This run uses the IHP SG13G2 PDK with a modified .lib file. The gates' delay, capacitance and power values were changed, so the results differ from those of the original IHP SG13G2. The other PDK files (.lef, .gds, wire RC) are unchanged.

[config.mk]
export PLATFORM = ihp-sg13g2
export DESIGN_NAME = sd_multiblock_reader
export DESIGN_NICKNAME = d
export VERILOG_FILES = /design/src/rtl/sd_multiblock_reader.sv
export SDC_FILE = /design/constraint.sdc
export NUM_CORES = 1
export LEC_CHECK = 0
export BUFFER_PORTS_ARGS = -buffer_cell sg13g2_buf_1
export CAP_MARGIN = 20
export CORE_UTILIZATION = 40
export CTS_BUF_LIST = sg13g2_buf_4
export DETAILED_ROUTE_END_ITERATION = 12
export LIB_FILES = /design/modified/sg13g2_stdcell_typ_1p20V_25C.lib
export PLACE_DENSITY = 0.68
export SETUP_SLACK_MARGIN = 0.2
export SLEW_MARGIN = 5
export SYNTH_ARGS = -nofsm -noshare
export SYNTH_HDL_FRONTEND = slang
export SYNTH_SLANG_ARGS = --single-unit
[constraint.sdc]
create_clock -name clk -period 3.4 [get_ports clk]
set_input_delay 0.85 -clock clk [delete_from_list [all_inputs] [get_ports clk]]
set_output_delay 0.85 -clock clk [all_outputs]
set_load 0.05 [all_outputs]
[src/rtl/sd_multiblock_reader.sv]
// SPI-mode SD initialiser and multi-block reader that writes packed pixels to a framebuffer.
// Latency: one SPI byte outstanding at a time; a pixel strobe follows the cycle after its last byte.
// Backpressure: paced entirely by spi_done; the framebuffer write port is assumed always ready.
// Ports: clk/reset/start control; spi_start/spi_done/spi_data_in/spi_data_out to the byte engine;
//        cs to the card; pixel_data/pixel_addr/write_enable to the framebuffer; busy/done/error/err_code status.
module sd_multiblock_reader #(
    parameter int PIXEL_BYTES   = 2,
    parameter int ADDR_W        = 17,
    parameter int START_BLOCK   = 0,
    parameter int NUM_BLOCKS    = 150,
    parameter int BLOCK_ADDR    = 1,
    parameter int INIT_DUMMY    = 10,
    parameter int R1_TIMEOUT    = 16,
    parameter int TOKEN_TIMEOUT = 4096,
    parameter int ACMD_RETRIES  = 1000
) (
    input  logic                     clk,
    input  logic                     reset,
    input  logic                     start,
    input  logic [7:0]               spi_data_out,
    input  logic                     spi_done,
    output logic                     spi_start,
    output logic [7:0]               spi_data_in,
    output logic                     cs,
    output logic [8*PIXEL_BYTES-1:0] pixel_data,
    output logic [ADDR_W-1:0]        pixel_addr,
    output logic                     write_enable,
    output logic                     busy,
    output logic                     done,
    output logic                     error,
    output logic [2:0]               err_code
);
    localparam int PW    = 8 * PIXEL_BYTES;
    localparam int CNT_W = 17;
    localparam logic [CNT_W-1:0] DUMMY_LAST = CNT_W'(INIT_DUMMY - 1);
    localparam logic [CNT_W-1:0] R1_LAST    = CNT_W'(R1_TIMEOUT - 1);
    localparam logic [CNT_W-1:0] TOKEN_LAST = CNT_W'(TOKEN_TIMEOUT - 1);
    localparam logic [CNT_W-1:0] ACMD_LAST  = CNT_W'(ACMD_RETRIES - 1);
    localparam logic [CNT_W-1:0] DATA_LAST  = CNT_W'(511);
    localparam logic [31:0]      BLK_LAST   = 32'(NUM_BLOCKS - 1);
    localparam logic [1:0]       PIX_LAST   = 2'(PIXEL_BYTES - 1);

    typedef enum logic [3:0] {
        S_IDLE, S_POWERUP, S_SEND, S_WAIT_R1, S_TAIL,
        S_TOKEN, S_DATA, S_CRC, S_NEXT, S_DONE, S_ERROR
    } state_t;

    typedef enum logic [2:0] {
        C_CMD0, C_CMD8, C_CMD55, C_ACMD41, C_CMD16, C_CMD17
    } cmd_t;

    state_t             state_q, state_d;
    cmd_t               cmd_q, cmd_d;
    logic               pend_q, pend_d;
    logic [CNT_W-1:0]   cnt_q, cnt_d;
    logic [CNT_W-1:0]   retry_q, retry_d;
    logic [31:0]        blk_q, blk_d;
    logic [31:0]        nblk_q, nblk_d;
    logic               tail_ok_q, tail_ok_d;
    logic [PW-1:0]      pix_sr_q, pix_sr_d;
    logic [1:0]         pix_cnt_q, pix_cnt_d;
    logic [PW-1:0]      pixel_q, pixel_d;
    logic               we_q, we_d;
    logic [ADDR_W-1:0]  addr_q, addr_d;
    logic [2:0]         err_q, err_d;

    logic               launch;
    logic               got;
    logic [PW-1:0]      sr_next;
    logic [5:0]         cmd_idx;
    logic [31:0]        cmd_arg;
    logic [7:0]         cmd_crc;
    logic [7:0]         frame_byte;

    // A done pulse only counts while a byte is actually outstanding, so a
    // stray completion after reset cannot advance the sequence.
    assign got     = pend_q && spi_done;
    assign sr_next = (pix_sr_q << 8) | PW'(spi_data_out);

    // Command frame byte selected by the frame byte index in cnt_q.
    always_comb begin
        cmd_idx    = 6'd0;
        cmd_arg    = 32'd0;
        cmd_crc    = 8'hFF;
        frame_byte = 8'hFF;
        case (cmd_q)
            C_CMD0:   begin cmd_idx = 6'd0;  cmd_crc = 8'h95; end
            C_CMD8:   begin cmd_idx = 6'd8;  cmd_arg = 32'h0000_01AA; cmd_crc = 8'h87; end
            C_CMD55:  cmd_idx = 6'd55;
            C_ACMD41: begin cmd_idx = 6'd41; cmd_arg = 32'h4000_0000; end
            C_CMD16:  begin cmd_idx = 6'd16; cmd_arg = 32'd512; end
            C_CMD17:  begin
                cmd_idx = 6'd17;
                cmd_arg = (BLOCK_ADDR != 0) ? blk_q : {blk_q[22:0], 9'd0};
            end
            default:  cmd_idx = 6'd0;
        endcase
        case (cnt_q[2:0])
            3'd0:    frame_byte = {2'b01, cmd_idx};
            3'd1:    frame_byte = cmd_arg[31:24];
            3'd2:    frame_byte = cmd_arg[23:16];
            3'd3:    frame_byte = cmd_arg[15:8];
            3'd4:    frame_byte = cmd_arg[7:0];
            default: frame_byte = cmd_crc;
        endcase
    end

    always_comb begin
        state_d   = state_q;
        cmd_d     = cmd_q;
        cnt_d     = cnt_q;
        retry_d   = retry_q;
        blk_d     = blk_q;
        nblk_d    = nblk_q;
        tail_ok_d = tail_ok_q;
        pix_sr_d  = pix_sr_q;
        pix_cnt_d = pix_cnt_q;
        pixel_d   = pixel_q;
        we_d      = 1'b0;
        addr_d    = we_q ? addr_q + 1'b1 : addr_q;
        err_d     = err_q;

        launch = (state_q == S_POWERUP) || (state_q == S_SEND) || (state_q == S_WAIT_R1) ||
                 (state_q == S_TAIL) || (state_q == S_TOKEN) || (state_q == S_DATA) ||
                 (state_q == S_CRC);
        spi_start   = launch && !pend_q;
        spi_data_in = (state_q == S_SEND) ? frame_byte : 8'hFF;
        cs          = (state_q == S_IDLE) || (state_q == S_POWERUP) ||
                      (state_q == S_DONE) || (state_q == S_ERROR);
        busy        = !((state_q == S_IDLE) || (state_q == S_DONE) || (state_q == S_ERROR));
        done        = (state_q == S_DONE);
        error       = (state_q == S_ERROR);

        pend_d = pend_q;
        if (spi_start)     pend_d = 1'b1;
        else if (spi_done) pend_d = 1'b0;

        case (state_q)
            S_IDLE, S_DONE, S_ERROR: begin
                if (start) begin
                    state_d   = S_POWERUP;
                    cnt_d     = '0;
                    retry_d   = '0;
                    blk_d     = 32'(START_BLOCK);
                    nblk_d    = '0;
                    pix_cnt_d = '0;
                    addr_d    = '0;
                    err_d     = 3'd0;
                end
            end
            S_POWERUP: if (got) begin
                if (cnt_q == DUMMY_LAST) begin
                    state_d = S_SEND;
                    cmd_d   = C_CMD0;
                    cnt_d   = '0;
                end else cnt_d = cnt_q + 1'b1;
            end
            S_SEND: if (got) begin
                cnt_d = (cnt_q == CNT_W'(5)) ? '0 : cnt_q + 1'b1;
                if (cnt_q == CNT_W'(5)) state_d = S_WAIT_R1;
            end
            S_WAIT_R1: if (got) begin
                if (!spi_data_out[7]) begin
                    cnt_d   = '0;
                    state_d = S_SEND;
                    case (cmd_q)
                        C_CMD0: begin
                            cmd_d = C_CMD8;
                            if (spi_data_out != 8'h01) begin state_d = S_ERROR; err_d = 3'd1; end
                        end
                        C_CMD8: begin
                            state_d = S_TAIL;
                            if (spi_data_out != 8'h01) begin state_d = S_ERROR; err_d = 3'd2; end
                        end
                        C_CMD55: cmd_d = C_ACMD41;
                        C_ACMD41: begin
                            if (spi_data_out == 8'h00) cmd_d = C_CMD16;
                            else if (retry_q == ACMD_LAST) begin state_d = S_ERROR; err_d = 3'd3; end
                            else begin retry_d = retry_q + 1'b1; cmd_d = C_CMD55; end
                        end
                        C_CMD16: begin
                            cmd_d = C_CMD17;
                            if (spi_data_out != 8'h00) begin state_d = S_ERROR; err_d = 3'd4; end
                        end
                        default: begin
                            state_d = S_TOKEN;
                            if (spi_data_out != 8'h00) begin state_d = S_ERROR; err_d = 3'd4; end
                        end
                    endcase
                end else if (cnt_q == R1_LAST) begin
                    state_d = S_ERROR;
                    err_d   = 3'd5;
                end else cnt_d = cnt_q + 1'b1;
            end
            // CMD8 R7 tail: only the last two bytes (voltage echo and check pattern) matter.
            S_TAIL: if (got) begin
                cnt_d = cnt_q + 1'b1;
                if (cnt_q == CNT_W'(2)) tail_ok_d = (spi_data_out == 8'h01);
                if (cnt_q == CNT_W'(3)) begin
                    cnt_d   = '0;
                    retry_d = '0;
                    cmd_d   = C_CMD55;
                    state_d = S_SEND;
                    if (!(tail_ok_q && spi_data_out == 8'hAA)) begin state_d = S_ERROR; err_d = 3'd2; end
                end
            end
            S_TOKEN: if (got) begin
                if (spi_data_out == 8'hFE) begin
                    state_d = S_DATA;
                    cnt_d   = '0;
                end else if (spi_data_out[7:4] == 4'h0 || cnt_q == TOKEN_LAST) begin
                    state_d = S_ERROR;
                    err_d   = 3'd6;
                end else cnt_d = cnt_q + 1'b1;
            end
            S_DATA: if (got) begin
                pix_sr_d = sr_next;
                if (pix_cnt_q == PIX_LAST) begin
                    pix_cnt_d = '0;
                    pixel_d   = sr_next;
                    we_d      = 1'b1;
                end else pix_cnt_d = pix_cnt_q + 1'b1;
                cnt_d = (cnt_q == DATA_LAST) ? '0 : cnt_q + 1'b1;
                if (cnt_q == DATA_LAST) state_d = S_CRC;
            end
            S_CRC: if (got) begin
                cnt_d = cnt_q + 1'b1;
                if (cnt_q == CNT_W'(1)) begin cnt_d = '0; state_d = S_NEXT; end
            end
            S_NEXT: begin
                blk_d = blk_q + 1'b1;
                if (nblk_q == BLK_LAST) state_d = S_DONE;
                else begin
                    nblk_d  = nblk_q + 1'b1;
                    cmd_d   = C_CMD17;
                    state_d = S_SEND;
                end
            end
            default: state_d = S_IDLE;
        endcase
    end

    always_ff @(posedge clk) begin
        if (reset) begin
            state_q   <= S_IDLE;
            cmd_q     <= C_CMD0;
            pend_q    <= 1'b0;
            cnt_q     <= '0;
            retry_q   <= '0;
            blk_q     <= '0;
            nblk_q    <= '0;
            tail_ok_q <= 1'b0;
            pix_sr_q  <= '0;
            pix_cnt_q <= '0;
            pixel_q   <= '0;
            we_q      <= 1'b0;
            addr_q    <= '0;
            err_q     <= 3'd0;
        end else begin
            state_q   <= state_d;
            cmd_q     <= cmd_d;
            pend_q    <= pend_d;
            cnt_q     <= cnt_d;
            retry_q   <= retry_d;
            blk_q     <= blk_d;
            nblk_q    <= nblk_d;
            tail_ok_q <= tail_ok_d;
            pix_sr_q  <= pix_sr_d;
            pix_cnt_q <= pix_cnt_d;
            pixel_q   <= pixel_d;
            we_q      <= we_d;
            addr_q    <= addr_d;
            err_q     <= err_d;
        end
    end

    assign pixel_data   = pixel_q;
    assign pixel_addr   = addr_q;
    assign write_enable = we_q;
    assign err_code     = err_q;
endmodule

[ihp-sg13g2_excerpts/config.mk]
# Some lines of ihp-sg13g2/config.mk
# A value set with ?= is a default, which the design's own settings replace.
export DONT_USE_CELLS += \
sg13g2_lgcp_1 \
sg13g2_sighold \
sg13g2_slgcp_1 \
sg13g2_dfrbp_2
export MIN_ROUTING_LAYER    ?= Metal2
export MAX_ROUTING_LAYER    ?= Metal5
[ihp-sg13g2_excerpts/tech.lef]
# Some lines of ihp-sg13g2/lef/sg13g2_tech.lef
LAYER Metal1
  TYPE ROUTING ;
  DIRECTION HORIZONTAL ;
  PITCH 0.42 ;
  WIDTH 0.16 ;
END Metal1
LAYER Metal2
  TYPE ROUTING ;
  DIRECTION VERTICAL ;
  PITCH 0.48 ;
  WIDTH 0.20 ;
END Metal2
LAYER Metal3
  TYPE ROUTING ;
  DIRECTION HORIZONTAL ;
  PITCH 0.42 ;
  WIDTH 0.20 ;
END Metal3
LAYER Metal4
  TYPE ROUTING ;
  DIRECTION VERTICAL ;
  PITCH 0.48 ;
  WIDTH 0.20 ;
END Metal4
LAYER Metal5
  TYPE ROUTING ;
  DIRECTION HORIZONTAL ;
  PITCH 0.42 ;
  WIDTH 0.20 ;
END Metal5
# Some lines of ihp-sg13g2/lef/sg13g2_stdcell.lef
SITE CoreSite
  CLASS CORE ;
  SIZE 0.48 BY 3.78 ;
END CoreSite
[ihp-sg13g2_excerpts/setRC.tcl]
# Some lines of ihp-sg13g2/setRC.tcl
# Resistance in kohm and capacitance in pF, per um of wire. Final timing uses extracted values instead.
set_layer_rc -layer Metal2 -resistance 2.53519E-03 -capacitance 1.69121E-04
set_layer_rc -layer Metal3 -resistance 1.54329E-03 -capacitance 1.82832E-04
set_layer_rc -layer Metal4 -resistance 6.31424E-04 -capacitance 1.66454E-04
set_layer_rc -layer Metal5 -resistance 6.84051E-04 -capacitance 8.57431E-05
set_wire_rc -signal -resistance 2.07259E-03 -capacitance 1.73072E-04
set_wire_rc -clock -resistance 2.48603E-03 -capacitance 1.44812E-04
[ihp-sg13g2_excerpts/modified/cells.lib]
/* Modified .lib (not the original IHP SG13G2 values) */
/* Excerpt of the modified library that the flow read. Cells: for some kinds of gate, the type with
   the most instances after synthesis (run 1). Some cells of the worst setup path after synthesis
   (run 1) are included. Some of that path's arcs have their delay table, with only the index points
   near the path's slews and loads. The other tables are samples, cut to their first index points.
   Everything else is left out. */
/* /design/modified/sg13g2_stdcell_typ_1p20V_25C.lib (modified) */
library (sg13g2_stdcell_typ_1p20V_25C) {
  delay_model : table_lookup;
  capacitive_load_unit (1,pf);
  leakage_power_unit : "1pW";
  time_unit : "1ns";
  voltage_unit : "1V";
  nom_voltage : 1.2;
  power_lut_template (POWER_7x7ds1) {
    variable_1 : input_transition_time;
    variable_2 : total_output_net_capacitance;
  }
  lu_table_template (TIMING_DELAY_7x7ds1) {
    variable_1 : input_net_transition;
    variable_2 : total_output_net_capacitance;
  }
  power_lut_template (passive_POWER_7x1ds1) {
    variable_1 : input_transition_time;
  }
  cell (sg13g2_a21oi_1) {
    area : 9.072;
    cell_leakage_power : 70.9757;
    pin (Y) {
      direction : "output";
      function : "!((A1*A2)+B1)";
      timing () {
        related_pin : "A1";
        timing_sense : negative_unate;
        timing_type : combinational;
        cell_rise (TIMING_DELAY_7x7ds1) {
          index_1 ("0.0186, 0.0966, 0.174");
          index_2 ("0.001, 0.0234, 0.039");
          values ( \
            "0.0342444, 0.130453, 0.196177", \
            "0.0530329, 0.154148, 0.220182", \
            "0.0633177, 0.17407, 0.240944" \
          );
        }
      }
      internal_power () {
        related_pin : "B1";
        rise_power (POWER_7x7ds1) {
          index_1 ("0.0186, 0.0966");
          index_2 ("0.001, 0.0234, 0.039");
          values ( \
            "0.00205045, 0.00245955, 0.00242181", \
            "0.0019961, 0.00223201, 0.00227592" \
          );
        }
      }
    }
    pin (A1) {
      direction : "input";
      capacitance : 0.00244128;
    }
    pin (A2) {
      direction : "input";
      capacitance : 0.00247009;
    }
    pin (B1) {
      direction : "input";
      capacitance : 0.00233141;
    }
  }
  cell (sg13g2_and2_1) {
    area : 9.072;
    cell_leakage_power : 61.9245;
    pin (X) {
      direction : "output";
      function : "(A*B)";
      timing () {
        related_pin : "B";
        timing_sense : positive_unate;
        timing_type : combinational;
        cell_fall (TIMING_DELAY_7x7ds1) {
          index_1 ("0.0186, 0.0966");
          index_2 ("0.001, 0.0234");
          values ( \
            "0.0528425, 0.10145", \
            "0.0837347, 0.133315" \
          );
        }
      }
    }
    pin (A) {
      direction : "input";
      capacitance : 0.00269511;
    }
    pin (B) {
      direction : "input";
      capacitance : 0.00268829;
    }
  }
  cell (sg13g2_buf_1) {
    area : 7.2576;
    cell_leakage_power : 60.6744;
    pin (X) {
      direction : "output";
      function : "A";
      timing () {
        related_pin : "A";
        timing_sense : positive_unate;
        timing_type : combinational;
        cell_rise (TIMING_DELAY_7x7ds1) {
          index_1 ("0.0186, 0.0966");
          index_2 ("0.001, 0.0234, 0.039");
          values ( \
            "0.0417488, 0.0968646, 0.133468", \
            "0.0696984, 0.125352, 0.162015" \
          );
        }
        cell_fall (TIMING_DELAY_7x7ds1) {
          index_1 ("0.0186, 0.0966");
          index_2 ("0.001, 0.0234");
          values ( \
            "0.0442666, 0.0906284", \
            "0.0718043, 0.119394" \
          );
        }
      }
    }
    pin (A) {
      direction : "input";
      capacitance : 0.00192388;
    }
  }
  cell (sg13g2_dfrbpq_1) {
    area : 48.9888;
    cell_leakage_power : 342.046;
    pin (Q) {
      direction : "output";
      function : "IQ";
      timing () {
        related_pin : "CLK";
        timing_sense : non_unate;
        timing_type : rising_edge;
        cell_rise (TIMING_DELAY_7x7ds1) {
          index_1 ("0.0186, 0.0966");
          index_2 ("0.001, 0.0234, 0.039");
          values ( \
            "0.106292, 0.150658, 0.180113", \
            "0.13184, 0.176597, 0.206131" \
          );
        }
      }
    }
    pin (CLK) {
      direction : "input";
      capacitance : 0.00246502;
      internal_power () {
        rise_power (passive_POWER_7x1ds1) {
          index_1 ("0.0186, 0.0966");
          values ( \
            "0.00541293, 0.00522364" \
          );
        }
      }
    }
    pin (D) {
      direction : "input";
      capacitance : 0.00126346;
    }
    pin (RESET_B) {
      direction : "input";
      capacitance : 0.00452713;
    }
    ff (IQ,IQN) {
      clear : "RESET_B'";
      clocked_on : "CLK";
      next_state : "D";
    }
  }
  cell (sg13g2_inv_1) {
    area : 5.4432;
    cell_leakage_power : 55.4428;
    pin (Y) {
      direction : "output";
      function : "!(A)";
      timing () {
        related_pin : "A";
        timing_sense : negative_unate;
        timing_type : combinational;
        cell_rise (TIMING_DELAY_7x7ds1) {
          index_1 ("0.0186, 0.0966");
          index_2 ("0.001, 0.0234, 0.039");
          values ( \
            "0.0127501, 0.0526361, 0.0794449", \
            "0.0246967, 0.078975, 0.106852" \
          );
        }
      }
    }
    pin (A) {
      direction : "input";
      capacitance : 0.00298215;
    }
  }
  cell (sg13g2_mux2_1) {
    area : 18.144;
    cell_leakage_power : 125.633;
    pin (X) {
      direction : "output";
      function : "(!S*A0)+(S*A1)";
      timing () {
        related_pin : "A0";
        timing_sense : positive_unate;
        timing_type : combinational;
        cell_rise (TIMING_DELAY_7x7ds1) {
          index_1 ("0.0186, 0.0966");
          index_2 ("0.001, 0.0234, 0.039");
          values ( \
            "0.068431, 0.1296, 0.168049", \
            "0.0991918, 0.160649, 0.199182" \
          );
        }
      }
    }
    pin (A0) {
      direction : "input";
      capacitance : 0.0025303;
    }
    pin (A1) {
      direction : "input";
      capacitance : 0.002625;
    }
    pin (S) {
      direction : "input";
      capacitance : 0.00459578;
    }
  }
  cell (sg13g2_nand2_1) {
    area : 7.2576;
    cell_leakage_power : 53.6221;
    pin (Y) {
      direction : "output";
      function : "!(A*B)";
    }
    pin (A) {
      direction : "input";
      capacitance : 0.00308795;
    }
    pin (B) {
      direction : "input";
      capacitance : 0.00318659;
    }
  }
  cell (sg13g2_nand4_1) {
    area : 10.8864;
    pin (Y) {
      direction : "output";
      function : "!(A*B*C*D)";
      timing () {
        related_pin : "D";
        timing_sense : negative_unate;
        timing_type : combinational;
        cell_fall (TIMING_DELAY_7x7ds1) {
          index_1 ("0.0186, 0.0966");
          index_2 ("0.039, 0.0648");
          values ( \
            "0.291414, 0.444998", \
            "0.3138, 0.468006" \
          );
        }
      }
    }
    pin (A) {
      direction : "input";
      capacitance : 0.003072;
    }
    pin (B) {
      direction : "input";
      capacitance : 0.00322106;
    }
    pin (C) {
      direction : "input";
      capacitance : 0.0032411;
    }
    pin (D) {
      direction : "input";
      capacitance : 0.00320929;
    }
  }
  cell (sg13g2_nor2_1) {
    area : 7.2576;
    cell_leakage_power : 53.071;
    pin (Y) {
      direction : "output";
      function : "!(A+B)";
    }
    pin (A) {
      direction : "input";
      capacitance : 0.00252376;
    }
    pin (B) {
      direction : "input";
      capacitance : 0.00242282;
    }
  }
  cell (sg13g2_nor2b_1) {
    area : 9.072;
    pin (Y) {
      direction : "output";
      function : "!(A+!B_N)";
      timing () {
        related_pin : "A";
        timing_sense : negative_unate;
        timing_type : combinational;
        cell_fall (TIMING_DELAY_7x7ds1) {
          index_1 ("0.0186, 0.0966");
          index_2 ("0.001, 0.0234");
          values ( \
            "0.0111511, 0.0375934", \
            "0.0219704, 0.0610919" \
          );
        }
      }
    }
    pin (A) {
      direction : "input";
      capacitance : 0.00242649;
    }
    pin (B_N) {
      direction : "input";
      capacitance : 0.00188072;
    }
  }
  cell (sg13g2_o21ai_1) {
    area : 9.072;
    cell_leakage_power : 83.5824;
    pin (Y) {
      direction : "output";
      function : "!((A1+A2)*B1)";
      timing () {
        related_pin : "A1";
        timing_sense : negative_unate;
        timing_type : combinational;
        cell_rise (TIMING_DELAY_7x7ds1) {
          index_1 ("0.0186, 0.0966, 0.174");
          index_2 ("0.001, 0.0234");
          values ( \
            "0.0360944, 0.120759", \
            "0.0514881, 0.138257", \
            "0.0614974, 0.153233" \
          );
        }
      }
      internal_power () {
        related_pin : "B1";
        rise_power (POWER_7x7ds1) {
          index_1 ("0.0186, 0.0966, 0.174");
          index_2 ("0.001, 0.0234, 0.039");
          values ( \
            "0.00138091, 0.00179967, 0.00179346", \
            "0.00125586, 0.00160722, 0.00163899", \
            "0.00137676, 0.00148926, 0.00160045" \
          );
        }
      }
    }
    pin (A1) {
      direction : "input";
      capacitance : 0.00259609;
    }
    pin (A2) {
      direction : "input";
      capacitance : 0.00257226;
    }
    pin (B1) {
      direction : "input";
      capacitance : 0.00247142;
    }
  }
  cell (sg13g2_or4_1) {
    area : 14.5152;
    cell_leakage_power : 110.457;
    pin (X) {
      direction : "output";
      function : "(A+B+C+D)";
      timing () {
        related_pin : "A";
        timing_sense : positive_unate;
        timing_type : combinational;
        cell_rise (TIMING_DELAY_7x7ds1) {
          index_1 ("0.0186, 0.0966");
          index_2 ("0.001, 0.0234");
          values ( \
            "0.0452585, 0.091918", \
            "0.0741221, 0.120679" \
          );
        }
      }
    }
    pin (A) {
      direction : "input";
      capacitance : 0.00253609;
    }
    pin (B) {
      direction : "input";
      capacitance : 0.00244721;
    }
    pin (C) {
      direction : "input";
      capacitance : 0.0024151;
    }
    pin (D) {
      direction : "input";
      capacitance : 0.00233464;
    }
  }
  cell (sg13g2_tiehi) {
    area : 7.2576;
    cell_leakage_power : 44.7109;
    pin (L_HI) {
      direction : "output";
      function : "1";
    }
  }
  cell (sg13g2_xor2_1) {
    area : 14.5152;
    cell_leakage_power : 179.272;
    pin (X) {
      direction : "output";
      function : "(A^B)";
      timing () {
        related_pin : "A";
        timing_sense : non_unate;
        timing_type : combinational;
        cell_rise (TIMING_DELAY_7x7ds1) {
          index_1 ("0.0186, 0.0966");
          index_2 ("0.001, 0.0234");
          values ( \
            "0.038172, 0.123934", \
            "0.0567707, 0.145449" \
          );
        }
      }
    }
    pin (A) {
      direction : "input";
      capacitance : 0.00436641;
    }
    pin (B) {
      direction : "input";
      capacitance : 0.00390306;
    }
  }
}
(results with the modified .lib)
# Yosys cells after proc, flatten, opt, wreduce, memory -nomap -nowiden
# Cells that the tools add are included.
op_classes:
  bitwise: 3
  eq_ne: 67
  n_addsub: 6
  muxes: 100
  reduce_logical: 43
op_table:
  columns: ["cell", "n"]
  rows:
  - ["two-way mux 17 bit", 27]
  - ["one-hot mux 17 bit (8 select lines)", 1]
  - ["one-hot mux 32 bit (2 select lines)", 2]
  - ["one-hot mux 32 bit (4 select lines)", 1]
  - ["two-way mux 4 bit", 25]
  - ["two-way mux 3 bit", 24]
  - ["adder 32 x 1 -> 32 bit (second input constant)", 2]
  - ["two-way mux 32 bit", 2]
  - ["adder 17 x 1 -> 17 bit (second input constant)", 3]
  - ["one-hot mux 17 bit (3 select lines)", 1]
  - ["one-hot mux 3 bit (4 select lines)", 4]
  - ["one-hot mux 8 bit (5 select lines)", 1]
  - ["one-hot mux 4 bit (9 select lines)", 1]
  - ["== test 17 x 2 -> 1 bit (second input constant)", 2]
  - ["== test 17 x 4 -> 1 bit (second input constant)", 2]
  - ["== test 32 x 8 -> 1 bit (second input constant)", 1]
  - ["one-hot mux 6 bit (5 select lines)", 1]
  - ["!= test 2 bit (second input constant)", 14]
  - ["!= test 4 bit (second input constant)", 5]
  - ["one-hot mux 4 bit (5 select lines)", 1]
  - ["== test 17 x 1 -> 1 bit (second input constant)", 1]
  - ["== test 17 x 10 -> 1 bit (second input constant)", 1]
  - ["== test 17 x 12 -> 1 bit (second input constant)", 1]
  - ["== test 17 x 3 -> 1 bit (second input constant)", 1]
  - ["44 further kinds", 95]
totals:
  out_inout_bits: 50
  word_cells: 233
  regBits: 154
  inputBits: 12

# Logic depth before layout (Yosys ltp)
# Gate-level depths: netlist (run 1).
depth:
  depth_word: 9
  ltp_mapped: 13
  depth_no_buf: 7

# Least setup slack after synthesis (run 1)
# Ideal clock, no wire load.
synth_path:
  kind: "flip-flop to output port"
  from: "reg cmd_q[1]"
  to: "out spi_data_in[0]"
  n_path_buf: 3
  slack_ns: 1.685
  required_time_ns: 2.550
  arrival_time_ns: 0.865
  stages_incl_launch_ff: 8
  path_cell_list: "dfrbpq_1 buf_1 buf_1 nor2b_1 and2_1 buf_1 o21ai_1 nand4_1"
synth_between:
  elab_chain_cells: 4
  word_cells_on_any_way: 9
  classes_between: "eq/ne (5); mux (4)"
synth_rtl:
  columns: ["element", "line", "source"]
  rows:
  - ["start: declaration", "53", "cmd_t cmd_q, cmd_d;"]
  - ["start signal: assignment", "261", "cmd_q <= cmd_d;"]
  - ["== test 3 bit (tied with other cells)", "86", "case (cmd_q)"]
  - ["one-hot mux 6 bit (5 select lines) / one-hot mux 32 bit (4 select lines) (equally long branches)", "86", null]
  - ["one-hot mux 8 bit (5 select lines) *", "98", "case (cnt_q[2:0])"]
  - ["two-way mux 8 bit *", "127", "spi_data_in = (state_q == S_SEND) ? frame_byte : 8'hFF;"]
  - ["end: declaration", "23", "output logic [7:0] spi_data_in,"]
# Mark *: on every way between the ends. The rest lies on a longest branch, timed or not.

# Final worst setup path (run 1)
layout_path:
  from: "reg cnt_q[1]"
  to: "out spi_data_in[2]"
layout_between:
  elab_chain_cells: 3
  word_cells_on_any_way: 7
  classes_between: "eq/ne (4); mux (2); reduce/logical (1)"
layout_rtl:
  columns: ["element", "line", "source"]
  rows:
  - ["start: declaration", "55", "logic [CNT_W-1:0] cnt_q, cnt_d;"]
  - ["start signal: assignment", "263", "cnt_q <= cnt_d;"]
  - ["== test 3 bit (tied with other cells)", "98", null]
  - ["one-hot mux 8 bit (5 select lines) *", "98", null]
  - ["two-way mux 8 bit *", "127", null]
# Marks and branches as above.

# The excerpt's cells in the synthesized netlist (run 1)
synth_cell_usage:
  columns: ["lib_cell", "n", "area_um2"]
  rows:
  - ["dfrbpq_1", 154, 7544.3]
  - ["nand2_1", 134, 972.5]
  - ["nor2_1", 130, 943.5]
  - ["o21ai_1", 129, 1170.3]
  - ["a21oi_1", 123, 1115.9]
  - ["buf_1", 65, 471.7]
  - ["inv_1", 43, 234.1]
  - ["nand4_1", 35, 381.0]
  - ["and2_1", 35, 317.5]
  - ["xor2_1", 29, 420.9]
  - ["nor2b_1", 21, 190.5]
  - ["mux2_1", 8, 145.2]
  - ["or4_1", 8, 116.1]
  - ["tiehi", 1, 7.3]
  - ["types not in the excerpt (21)", 309, 3515.5]
  - ["total", 1224, 17546.3]

# Worst setup path after synthesis (run 1), arc by arc
# Ideal clock, no wire load.
synth_launch:
  kind: "flip-flop to output port"
  launch_clock_arrival_ns: 0.0000
synth_path_arcs:
  columns: ["lib_cell", "arc", "edge_in_out", "input_slew_ns", "fanout", "load_pF", "arc_delay_ns"]
  rows:
  - ["dfrbpq_1", "CLK->Q", "rise->rise", 0.0000, 1, 0.0020, 0.1021]
  - ["buf_1", "A->X", "rise->rise", 0.0141, 6, 0.0156, 0.0760]
  - ["buf_1", "A->X", "rise->rise", 0.0609, 10, 0.0261, 0.1187]
  - ["nor2b_1", "A->Y", "rise->fall", 0.0964, 2, 0.0051, 0.0290]
  - ["and2_1", "B->X", "fall->fall", 0.0194, 1, 0.0019, 0.0551]
  - ["buf_1", "A->X", "fall->fall", 0.0165, 5, 0.0142, 0.0708]
  - ["o21ai_1", "A1->Y", "fall->rise", 0.0444, 1, 0.0033, 0.0501]
  - ["nand4_1", "D->Y", "rise->fall", 0.0387, 1, 0.0500, 0.3627]
synth_capture:
  arrival_time_ns: 0.8646
  required_time_ns: 2.5500
  slack_ns: 1.6854

(results with the modified .lib)
==> results of run 1 <==
[final cells by class]
| type | count | area (um^2) |
|---|---|---|
| Sequential cell | 154 | 7540 |
| Timing Repair Buffer | 136 | 987 |
| Tie cell | 154 | 1120 |
| Multi-Input combinational cell | 903 | 8540 |
| Clock inverter | 6 | 32.7 |
| Fill cell | 2723 | 24200 |
| Inverter | 43 | 234 |
| Clock buffer | 49 | 711 |
[cells in the mapped netlist]
cell and instances:
dfrbpq_1 154, nand2_1 134, nor2_1 130, o21ai_1 129, a21oi_1 123, buf_1 65
nand3_1 61, inv_1 43, and2_1 35, nand4_1 35, buf_2 32, xor2_1 29
nor3_1 27, nor4_1 27, a22oi_1 21, nand2b_1 21, nor2b_1 21, and4_1 19
and3_1 17, buf_4 17, xnor2_1 14, nand3b_1 12, buf_8 9, a21o_1 8
mux2_1 8, or4_1 8, a221oi_1 7, or2_1 7, or3_1 5, a21oi_2 1
nand2_2 1, nand2b_2 1, nor3_2 1, nor4_2 1, tiehi 1
[critical path, cell delays in order (launching register included)]
cell      delay [ps]
dfrbpq_1         160
buf_1            130
buf_1            160
mux2_1           170
nand2_1           30
o21ai_1           20
nand2_1           30
nand4_1          130
buf_1            180
[through the flow]
step / utilization [%] / power, mW / setup WS [ps]
after detailed placement: 42.4 / 2.01 / 1180
after floorplan: - / 1.83 / 1690
after global placement: 42.4 / 2.01 / 1210
after global routing: 44.2 / 3.03 / 1110
after CTS: 44.2 / 2.85 / 1210
final: 44.2 / 2.83 / 1240
[flip-flops by register name, indices dropped and copies added (netlist names)]
name	count
blk_q	32
nblk_q	32
cnt_q	17
pixel_addr	17
retry_q	17
pixel_data	16
pix_sr_q	8
state_q	4
cmd_q	3
err_code	3
pix_cnt_q	2
pend_q	1
tail_ok_q	1
write_enable	1
[cell families (layout without fill, tap and decap cells)]
family                 after synthesis  after routing
AND/OR/NAND/NOR                    563            563
flip-flops                         154            154
XOR/XNOR                            43             43
AO/OA/AOI/OAI                      289            289
multiplexers                         8              8
other                                1            154
buffers and inverters              166            234
[per-layer routing]
metal | GRT usage (%) | up-vias
Metal5 | 0 | -
Metal4 | 0.0438 | 2
Metal3 | 12.0 | 252
Metal2 | 18.4 | 3990
Metal1 | - | 4619
[power breakdown]
group          total (mW)  switching, mW  internal (mW)
Combinational       0.767          0.599          0.168
Sequential           1.25         0.0213           1.22
Clock               0.817          0.428          0.389
Total                2.83           1.05           1.78
[worst min path at each step]
stage	slack [ps]	startpoint	endpoint
floorplan	170	blk_q[31]	blk_q[31]
finish	180	blk_q[31]	blk_q[31]
global route	190	blk_q[31]	blk_q[31]
detailed placement	180	blk_q[31]	blk_q[31]
CTS	180	blk_q[31]	blk_q[31]
global placement	180	blk_q[31]	blk_q[31]
==> metrics.yaml, run 1 <==
run_status:
  status: "finished, violations left"
  violations: "max-fanout violations"
sta:
  min_period_over_period_pct: 63.7
  setup_viol: 0
  skew_ps: 12.3
  slew_viol_final: 0
  final-hold-violation-count: 0
  slew_headroom_pct: 84.8
  tightest_slew_ps: 382
  rsz0062_at_grt: "false"
  hold_slack_ps: 181
  fin_setup_tns_ps: 0
  fmax_mhz: 462
  fin_crit_ps: 2160
  drv_fanout: 1
yosys:
  synth_compound_area_share_pct: 15.6
  synth_comb_area_leader: "simple AND/OR/NAND/NOR gates"
  yosys_warnings: 1
  synth_top_cell_by_area: "dfrbpq_1"
  ys_seq_area_share_pct: 43.0
  synth_xor_area_share_pct: 3.56
  yosys.area_share.simple_pct: 28.7
  syn_area_um2: 17500
  avgSynthCellArea_um2: 14.3
  yosys_register_bits: 154
  synth_cells: 1224
  synth_area_leaders: "dfrbpq_1 43%, o21ai_1 6.7%, a21oi_1 6.4%"
  synth.distinct_cells: 35
  synth_top_area_share_pct: 43.0
  synth_mux_area_share_pct: 0.827
setup_path:
  r2r_slack_ps: 1830
  reg2reg_to: "cnt_q[15]"
  cp-end-kind: "output port"
  r2r_cells: 10
  critPathKind: "reg2out"
  cp.arrival_ps: 1310
  endpoint: "spi_data_in[2]"
  startpoint: "cnt_q[1]"
  r2r-start: "state_q[0]"
  crit_fanout: 8
  cp.required_ps: 2550
  startpoint_type: "register"
floorplanning:
  die_width_um: 244
  rows: 55
  die_h_um: 244
  core_area_um2: 43400
  boundaryPins: 62
  start_util_pct: 40.4
  tap_cells: 0
  dieArea_um2: 59800
final_layout:
  nNetsFinal: 1453
  num_antenna_cells: 0
  mostFrequentLayoutCells: "154 x dfrbpq_1, 154 x tiehi, 136 x buf_1"
  stdcell_count: 1445
  final_layout_size_suffix_gt1_share_pct: 3.74
  syn2layout_area_growth_pct: 9.23
  fin_area_um2: 19200
placement:
  post_dp_cell_area_um2: 18400
  portBuffers: 61
  place_congestion: 0.535
  dp_hpwl_mm: 26.0
  dp.cells: 1390
detailed_routing:
  dr_total_vias: 8863
  first_pass_iters: 4
  drt_iter0_markers: 558
  wl_metal3_mm: 14.7
  metal4_length_mm: 1.37
  routed_wl_mm: 33.5
  drtAntennaViolNets: 0
  wl_metal2_mm: 17.5
  top_layer: "Metal5"
  drc_errors: 0
  wire_per_inst_um: 23.2
  vias_per_cell: 6.13
clock_tree:
  cts_made_buffers: 49
  cts_sinks: 154
  htreeDepth: 5
  ctsLongestPathBuffers: 3
  cts_resized: 0
  cts.reportedPaths.clkPinSlew_ps: 30
  cts_tree: "done"
  clockRootBuffer: "buf_4"
  worstSkewPairLatency_ps: 310
  cts_hold_buf: 0
  cts_setup_buffers: 0
pwr:
  powerDensity_nw_per_um2: 148
  ir_worst_vdd_mv: 4.85
  p_leak_nw: 1180
min_path:
  hold-path-cell-count: 1
  hp-class: "reg2reg"
grt:
  track_usage_pct: 7.45
  grt_max_degree: 17
  grt_pass1_wl_mm: 53.9
  grt_overflow: 0
  grt_pass1_vias: 8875
  antenna_found_initial: 0
job:
  max_cap_violations: 0
No activity file was read; power rests on OpenSTA's default activity.
==> run 2, diff against run 1 <==
clock period = 2.2 ns   (was 3.4 ns; I/O delays follow)
(results with the modified .lib)
==> metrics.yaml, run 2 (synthesized netlist as in run 1, its figures left out) <==
sta:
  skew_ps: 10.8  # -1.54 ps
  drv_fanout: 1  # unchanged
  tightest_slew_ps: 295  # -87.5 ps
  slew_viol_final: 0  # unchanged
  slew_headroom_pct: 88.2  # +3.5 points
  final-hold-violation-count: 0  # unchanged
  min_period_over_period_pct: 82.4
  worst_slack_ps: 386  # -849 ps
  fmax_mhz: 551
  rsz0062_at_grt: "false"
  setup_viol: 0  # unchanged
  fin_setup_tns_ps: 0  # unchanged
  fin_crit_ps: 1810
setup_path:
  startpoint_type: "register"
  crit_fanout: 7  # -1
  r2r-start: "state_q[0]"
  max_stage_delay_ps: 160  # -20 ps
  cp.required_ps: 1650  # -900 ps
  cp.arrival_ps: 1260  # -50 ps
  cp-end-kind: "output port"
  critPathSlowestCell: "dfrbpq_1"
  critPathKind: "reg2out"
  startpoint: "state_q[3]"
  cp_cell_sequence: "buf_1, nor2_1, nand2_1, a21oi_1, o21ai_1, nor2_1, o21ai_1, buf_1"
clock_tree:
  clockRootBuffer: "buf_4"
  cts_made_buffers: 49  # unchanged
  ctsLongestPathBuffers: 3  # unchanged
  cts_hold_buf: 0  # unchanged
  cts_tree: "done"
  worstSkewPairLatency_ps: 320  # about the same
  cts_sinks: 154  # unchanged
  cts.reportedPaths.clkPinSlew_ps: 40  # about the same
  cts_setup_buffers: 0  # unchanged
  htreeDepth: 5  # unchanged
  cts_resized: 0  # unchanged
floorplanning:
  start_util_pct: 40.4  # unchanged
  dieArea_um2: 59800  # unchanged
  die_width_um: 244  # unchanged
  die_h_um: 244  # unchanged
  core_area_um2: 43400  # unchanged
  tap_cells: 0  # unchanged
  boundaryPins: 62  # unchanged
  rows: 55  # unchanged
detailed_routing:
  metal4_length_mm: 1.43  # +3.9%
  wl_metal2_mm: 18.1  # +3.4%
  wire_per_inst_um: 23.7  # +2.3%
  vias_per_cell: 6.16  # +0.39%
  drc_errors: 0  # unchanged
  drtAntennaViolNets: 0  # unchanged
  drt_iter0_markers: 679  # +22%
  top_layer: "Metal5"
  routed_wl_mm: 34.3  # +2.3%
  wl_metal3_mm: 14.8  # +0.60%
  dr_total_vias: 8898  # +0.39%
  first_pass_iters: 4  # unchanged
placement:
  pre_cts_ws_ps: 478  # -698 ps
  dp_hpwl_mm: 26.0  # about the same
  portBuffers: 61  # unchanged
  place_congestion: 0.549  # +2.6%
pwr:
  ir_worst_vdd_mv: 3.22  # -34%
  power_mw: 4.42  # +56%
  powerDensity_nw_per_um2: 230  # +56%
  p_leak_nw: 1170  # -0.18%
job:
  max_cap_violations: 0  # unchanged
grt:
  grt_max_degree: 17  # unchanged
  track_usage_pct: 7.60  # +0.15 points
  grt_pass1_vias: 8734  # -1.6%
  grt_overflow: 0  # unchanged
  grt_pass1_wl_mm: 54.8  # +1.6%
  antenna_found_initial: 0  # unchanged
final_layout:
  nNetsFinal: 1453  # unchanged
  final_layout_size_suffix_gt1_share_pct: 3.81  # +0.069 points
  fillCellCount: 2734  # +0.40%
  num_antenna_cells: 0  # unchanged
  syn2layout_area_growth_pct: 9.24  # about the same
  mostFrequentLayoutCells: "154 x dfrbpq_1, 154 x tiehi, 135 x buf_1"
  reg.largest.list: "blk_q (32), nblk_q (32)"
run_status:
  status: "finished, violations left"
  violations: "max-fanout violations"
min_path:
  hp-class: "reg2reg"
  hold_path.startpoint: "blk_q[31]"
## run 2: cell count changes in the layout (fill, tap and decap cells not counted)
cell / delta
buf_2: +1
buf_1: -1
## run 2: per-layer routing
metal   GRT usage (%)  up-vias
Metal1              -     4614
Metal2           19.1     4016
Metal3           11.8      264
Metal4          0.161        4
Metal5              0        -
## run 2: path summary, 6_finish.rpt
check / end / slack (ps) / depth (start not counted)
min reg2reg: blk_q[31] / 180 / 1
max: spi_data_in[5] / 390 / 8
min: blk_q[31] / 180 / 1
max reg2reg: cnt_q[1] / 670 / 12
## run 2: metrics by stage
stage	hold WS (ps)	instances	util, %	instance area [um^2]
final	180	1445	44.2	19200
after global routing	199	1445	44.2	19200
after CTS	185	1445	44.2	19200
after detailed placement	179	1390	42.4	18400
after global placement	178	1390	42.4	18400
after floorplan	165	1377	-	18700
## run 2: final cells by class
class | instances | area (um^2) | area share (%)
Multi-Input combinational cell | 903 | 8540 | 44.6
Sequential cell | 154 | 7540 | 39.4
Tie cell | 154 | 1120 | 5.83
Timing Repair Buffer | 136 | 989 | 5.16
Clock buffer | 49 | 711 | 3.71
Inverter | 43 | 234 | 1.22
Clock inverter | 6 | 32.7 | 0.170
## run 2: power breakdown
group | switching, mW | internal [mW]
clock network | 0.708 | 0.601
registers | 0.0359 | 1.89
logic | 0.919 | 0.260
total | 1.66 | 2.75
## run 2: critical path: cells and delay by family, from the launching register on
family          cells  cell delay [ps]
buf+inv             2              270
compound gates      3              180
flops               1              160
simple gates        3              330
==> run 3, diff against run 2 <==
ABC_AREA = 1   (was not set)
clock period = 1.9 ns   (was 2.2 ns; I/O delays follow)
(results with the modified .lib)
==> metrics.yaml, run 3 <==
sta:
  fmax_mhz: 640
  setup_viol: 0  # unchanged
  min_period_over_period_pct: 82.2
  slew_headroom_pct: 90.6  # +2.4 points
  final-hold-violation-count: 0  # unchanged
  rsz0062_at_grt: "true"
  hold_slack_ps: 168  # -11.9 ps
  tightest_slew_ps: 235  # -60.3 ps
  fin_setup_tns_ps: 0  # unchanged
  slew_viol_final: 0  # unchanged
  worst_slack_ps: 338  # -48.7 ps
  skew_ps: 9.10  # -1.69 ps
  drv_fanout: 1  # unchanged
  fin_crit_ps: 1560
clock_tree:
  cts_tree: "done"
  cts.reportedPaths.clkPinSlew_ps: 30  # about the same
  htreeDepth: 5  # unchanged
  ctsLongestPathBuffers: 3  # unchanged
  worstSkewPairLatency_ps: 310  # about the same
  cts_setup_buffers: 0  # unchanged
  cts_hold_buf: 0  # unchanged
  cts_made_buffers: 49  # unchanged
  clockRootBuffer: "buf_4"
  cts_sinks: 154  # unchanged
pwr:
  power_mw: 5.55  # +26%
  ir_worst_vdd_mv: 5.53  # +72%
  switchingPower_mw: 2.22  # +33%
  powerDensity_nw_per_um2: 298  # +29%
  p_comb_share_pct: 31.6  # +4.9 points
  p_clk_share_pct: 26.2  # -3.5 points
  p_seq_share_pct: 42.2  # -1.4 points
  p_leak_nw: 1060  # -9.4%
  p_sw_share_pct: 40.0  # +2.3 points
  power.internal_mw: 3.33  # +21%
setup_path:
  crit_buf_inv: 3  # +1
  critPathSlowestCell: "buf_2"
  cp_cell_sequence: "buf_1, nor2_1, buf_1, a22oi_1, nand2b_1, nand4_1, buf_2"
  critPathKind: "reg2out"
  cp.arrival_ps: 1090  # -170 ps
  startpoint_type: "register"
  r2r_slack_ps: 410  # -260 ps
  cp.required_ps: 1420  # -230 ps
  critical_path.most_common_cell: "buf_1"
  r2r-start: "cnt_q[0]"
  reg2reg_to: "cnt_q[6]"
  r2r_cells: 19  # +7
  cp_top_family: "buffers and inverters"
  max_stage_delay_ps: 140  # -20 ps
  cp-end-kind: "output port"
  crit_fanout: 8  # +1
yosys:
  yosys_register_bits: 154  # unchanged
  yosysMostFrequentCell: "nor2_1"
  syn_area_um2: 16500  # -6.0%
  ys_seq_area_share_pct: 45.8  # +2.8 points
  synth_cells: 1224  # unchanged
  avgSynthCellArea_um2: 13.5  # -6.0%
  synth_common_cells: "261 x nor2_1, 203 x inv_1, 154 x dfrbpq_1, 119 x a21oi_1, 113 x nor3_1"
  synth_top_cell_by_area: "dfrbpq_1"
  yosys_warnings: 1  # unchanged
  synth.distinct_cells: 33  # -5.7%
  yosys_most_used_dff: "dfrbpq_1"
  synth_area_leaders: "dfrbpq_1 46%, nor2_1 11%, inv_1 6.7%"
  synth_top_area_share_pct: 45.8  # +2.8 points
detailed_routing:
  routed_wl_mm: 29.8  # -13%
  first_pass_iters: 5  # +1
  wire_per_inst_um: 20.0  # -16%
  vias_per_cell: 5.51  # -10%
  drc_errors: 0  # unchanged
  dr_total_vias: 8221  # -7.6%
  drt_iter0_markers: 362  # -47%
  drtAntennaViolNets: 0  # unchanged
placement:
  dp_hpwl_mm: 23.5  # -9.8%
  pre_cts_ws_ps: 435  # -42.6 ps
  place_congestion: 0.493  # -10%
  portBuffers: 61  # unchanged
final_layout:
  multi_input_area_um2: 7260  # -15%
  reg.largest.list: "blk_q (32), nblk_q (32)"
  regArea_um2: 7540  # unchanged
  final_layout_size_suffix_gt1_share_pct: 7.24  # +3.4 points
  mostFrequentLayoutCells: "261 x nor2_1, 209 x inv_1, 154 x dfrbpq_1, 154 x tiehi, 119 x a21oi_1"
  syn2layout_area_growth_pct: 13.1
  final_common_cell: "nor2_1"
  nNetsFinal: 1499  # +3.2%
  final_util_pct: 45.9  # +1.8 points
  fillCellCount: 2531  # -7.4%
  num_antenna_cells: 0  # unchanged
floorplanning:
  die_h_um: 238  # -2.6%
  die_width_um: 238  # -2.6%
  boundaryPins: 62  # unchanged
  rows: 53  # -3.6%
  start_util_pct: 40.6  # +0.21 points
  tap_cells: 0  # unchanged
  core_area_um2: 40600  # -6.5%
  dieArea_um2: 56700  # -5.2%
min_path:
  hold-path-cell-count: 1  # unchanged
  hold_path.startpoint: "pix_cnt_q[1]"
  holdPathEnd: "pix_cnt_q[1]"
  hp-class: "reg2reg"
grt:
  grt_pass1_wl_mm: 48.9  # -11%
  grt_max_degree: 17  # unchanged
  track_usage_pct: 6.97  # -0.63 points
  grt_pass1_vias: 8258  # -5.4%
  antenna_found_initial: 0  # unchanged
  grt_overflow: 0  # unchanged
run_status:
  violations: "max-fanout violations"
  status: "finished, violations left"
job:
  max_cap_violations: 0  # unchanged
[run 3: changes by cell type after synthesis, moves of 30 or more]
cell,change
o21ai_1,-57
nor3_1,+86
buf_1,-30
nand3_1,-46
nor2_1,+131
inv_1,+160
nand2_1,-88
[run 3: metal layers]
layer	GRT usage, %	wire length [um]	up-vias
Metal2	16.7	15500	3554
Metal5	0	0	-
Metal3	11.6	13400	163
Metal4	0.0609	934	0
Metal1	-	-	4504
[run 3: worst register-to-register path, delay by kind of cell, from the launching register on]
| kind | cells | stage delay, ps |
|---|---|---|
| DFF | 1 | 170 |
| AOI/OAI and AO/OA | 3 | 260 |
| buffers and inverters | 4 | 310 |
| and+or+nand+nor | 12 | 690 |
[run 3: what timing repair did]
action                     CTS  global route
setup endpoints to repair    0             8
gates resized for setup      0            10
hold endpoints to repair     0             0
[run 3: through the flow]
| step | area [um^2] | instances |
|---|---|---|
| after global routing | 18600 | 1491 |
| final | 18600 | 1491 |
| after detailed placement | 17900 | 1436 |
| after global placement | 17900 | 1436 |
| after CTS | 18600 | 1491 |
| after floorplan | 17600 | 1377 |
[run 3: worst max path at each step]
stage                                from             end  slack, ps  depth (start not counted)
after floorplan                state_q[0]       nblk_q[9]        660                         19
after global placement    spi_data_out[7]        cnt_q[4]        460                         12
after detailed placement         cnt_q[0]        cnt_q[6]        440                         19
after CTS                        cnt_q[2]  spi_data_in[4]        240                          6
after global routing             cnt_q[0]  spi_data_in[2]        190                          9
final                            cnt_q[2]  spi_data_in[1]        340                          7
[run 3: logic make-up (layout without fill, tap and decap cells)]
kind of cell	Yosys count	after routing	synth area share [%]
simple gates	565	565	29.8
buf+inv	261	375	10.2
compound gates	236	236	13.6
flops	154	154	45.8
xor+xnor	7	7	0.616
other cells	1	154	0.0440
[run 3: power by group through the flow]
stage	sequential [mW]	clock (mW)	combinational [mW]
floorplan	2.34	0	1.29
detailed placement	2.36	0	1.73
CTS	2.34	1.49	1.74
global placement	2.36	0	1.73
global route	2.35	1.64	2.00
finish	2.34	1.45	1.75
[run 3: area by class of cell]
cell class              instances  share of cell area (%)
clock buffers                  49                    3.81
flip-flops and latches        154                    40.5
multi-input cells             808                    39.0
tie cells                     154                    5.99
inverters                     206                    6.06
repair buffers                114                    4.53
clock inverters                 6                   0.175
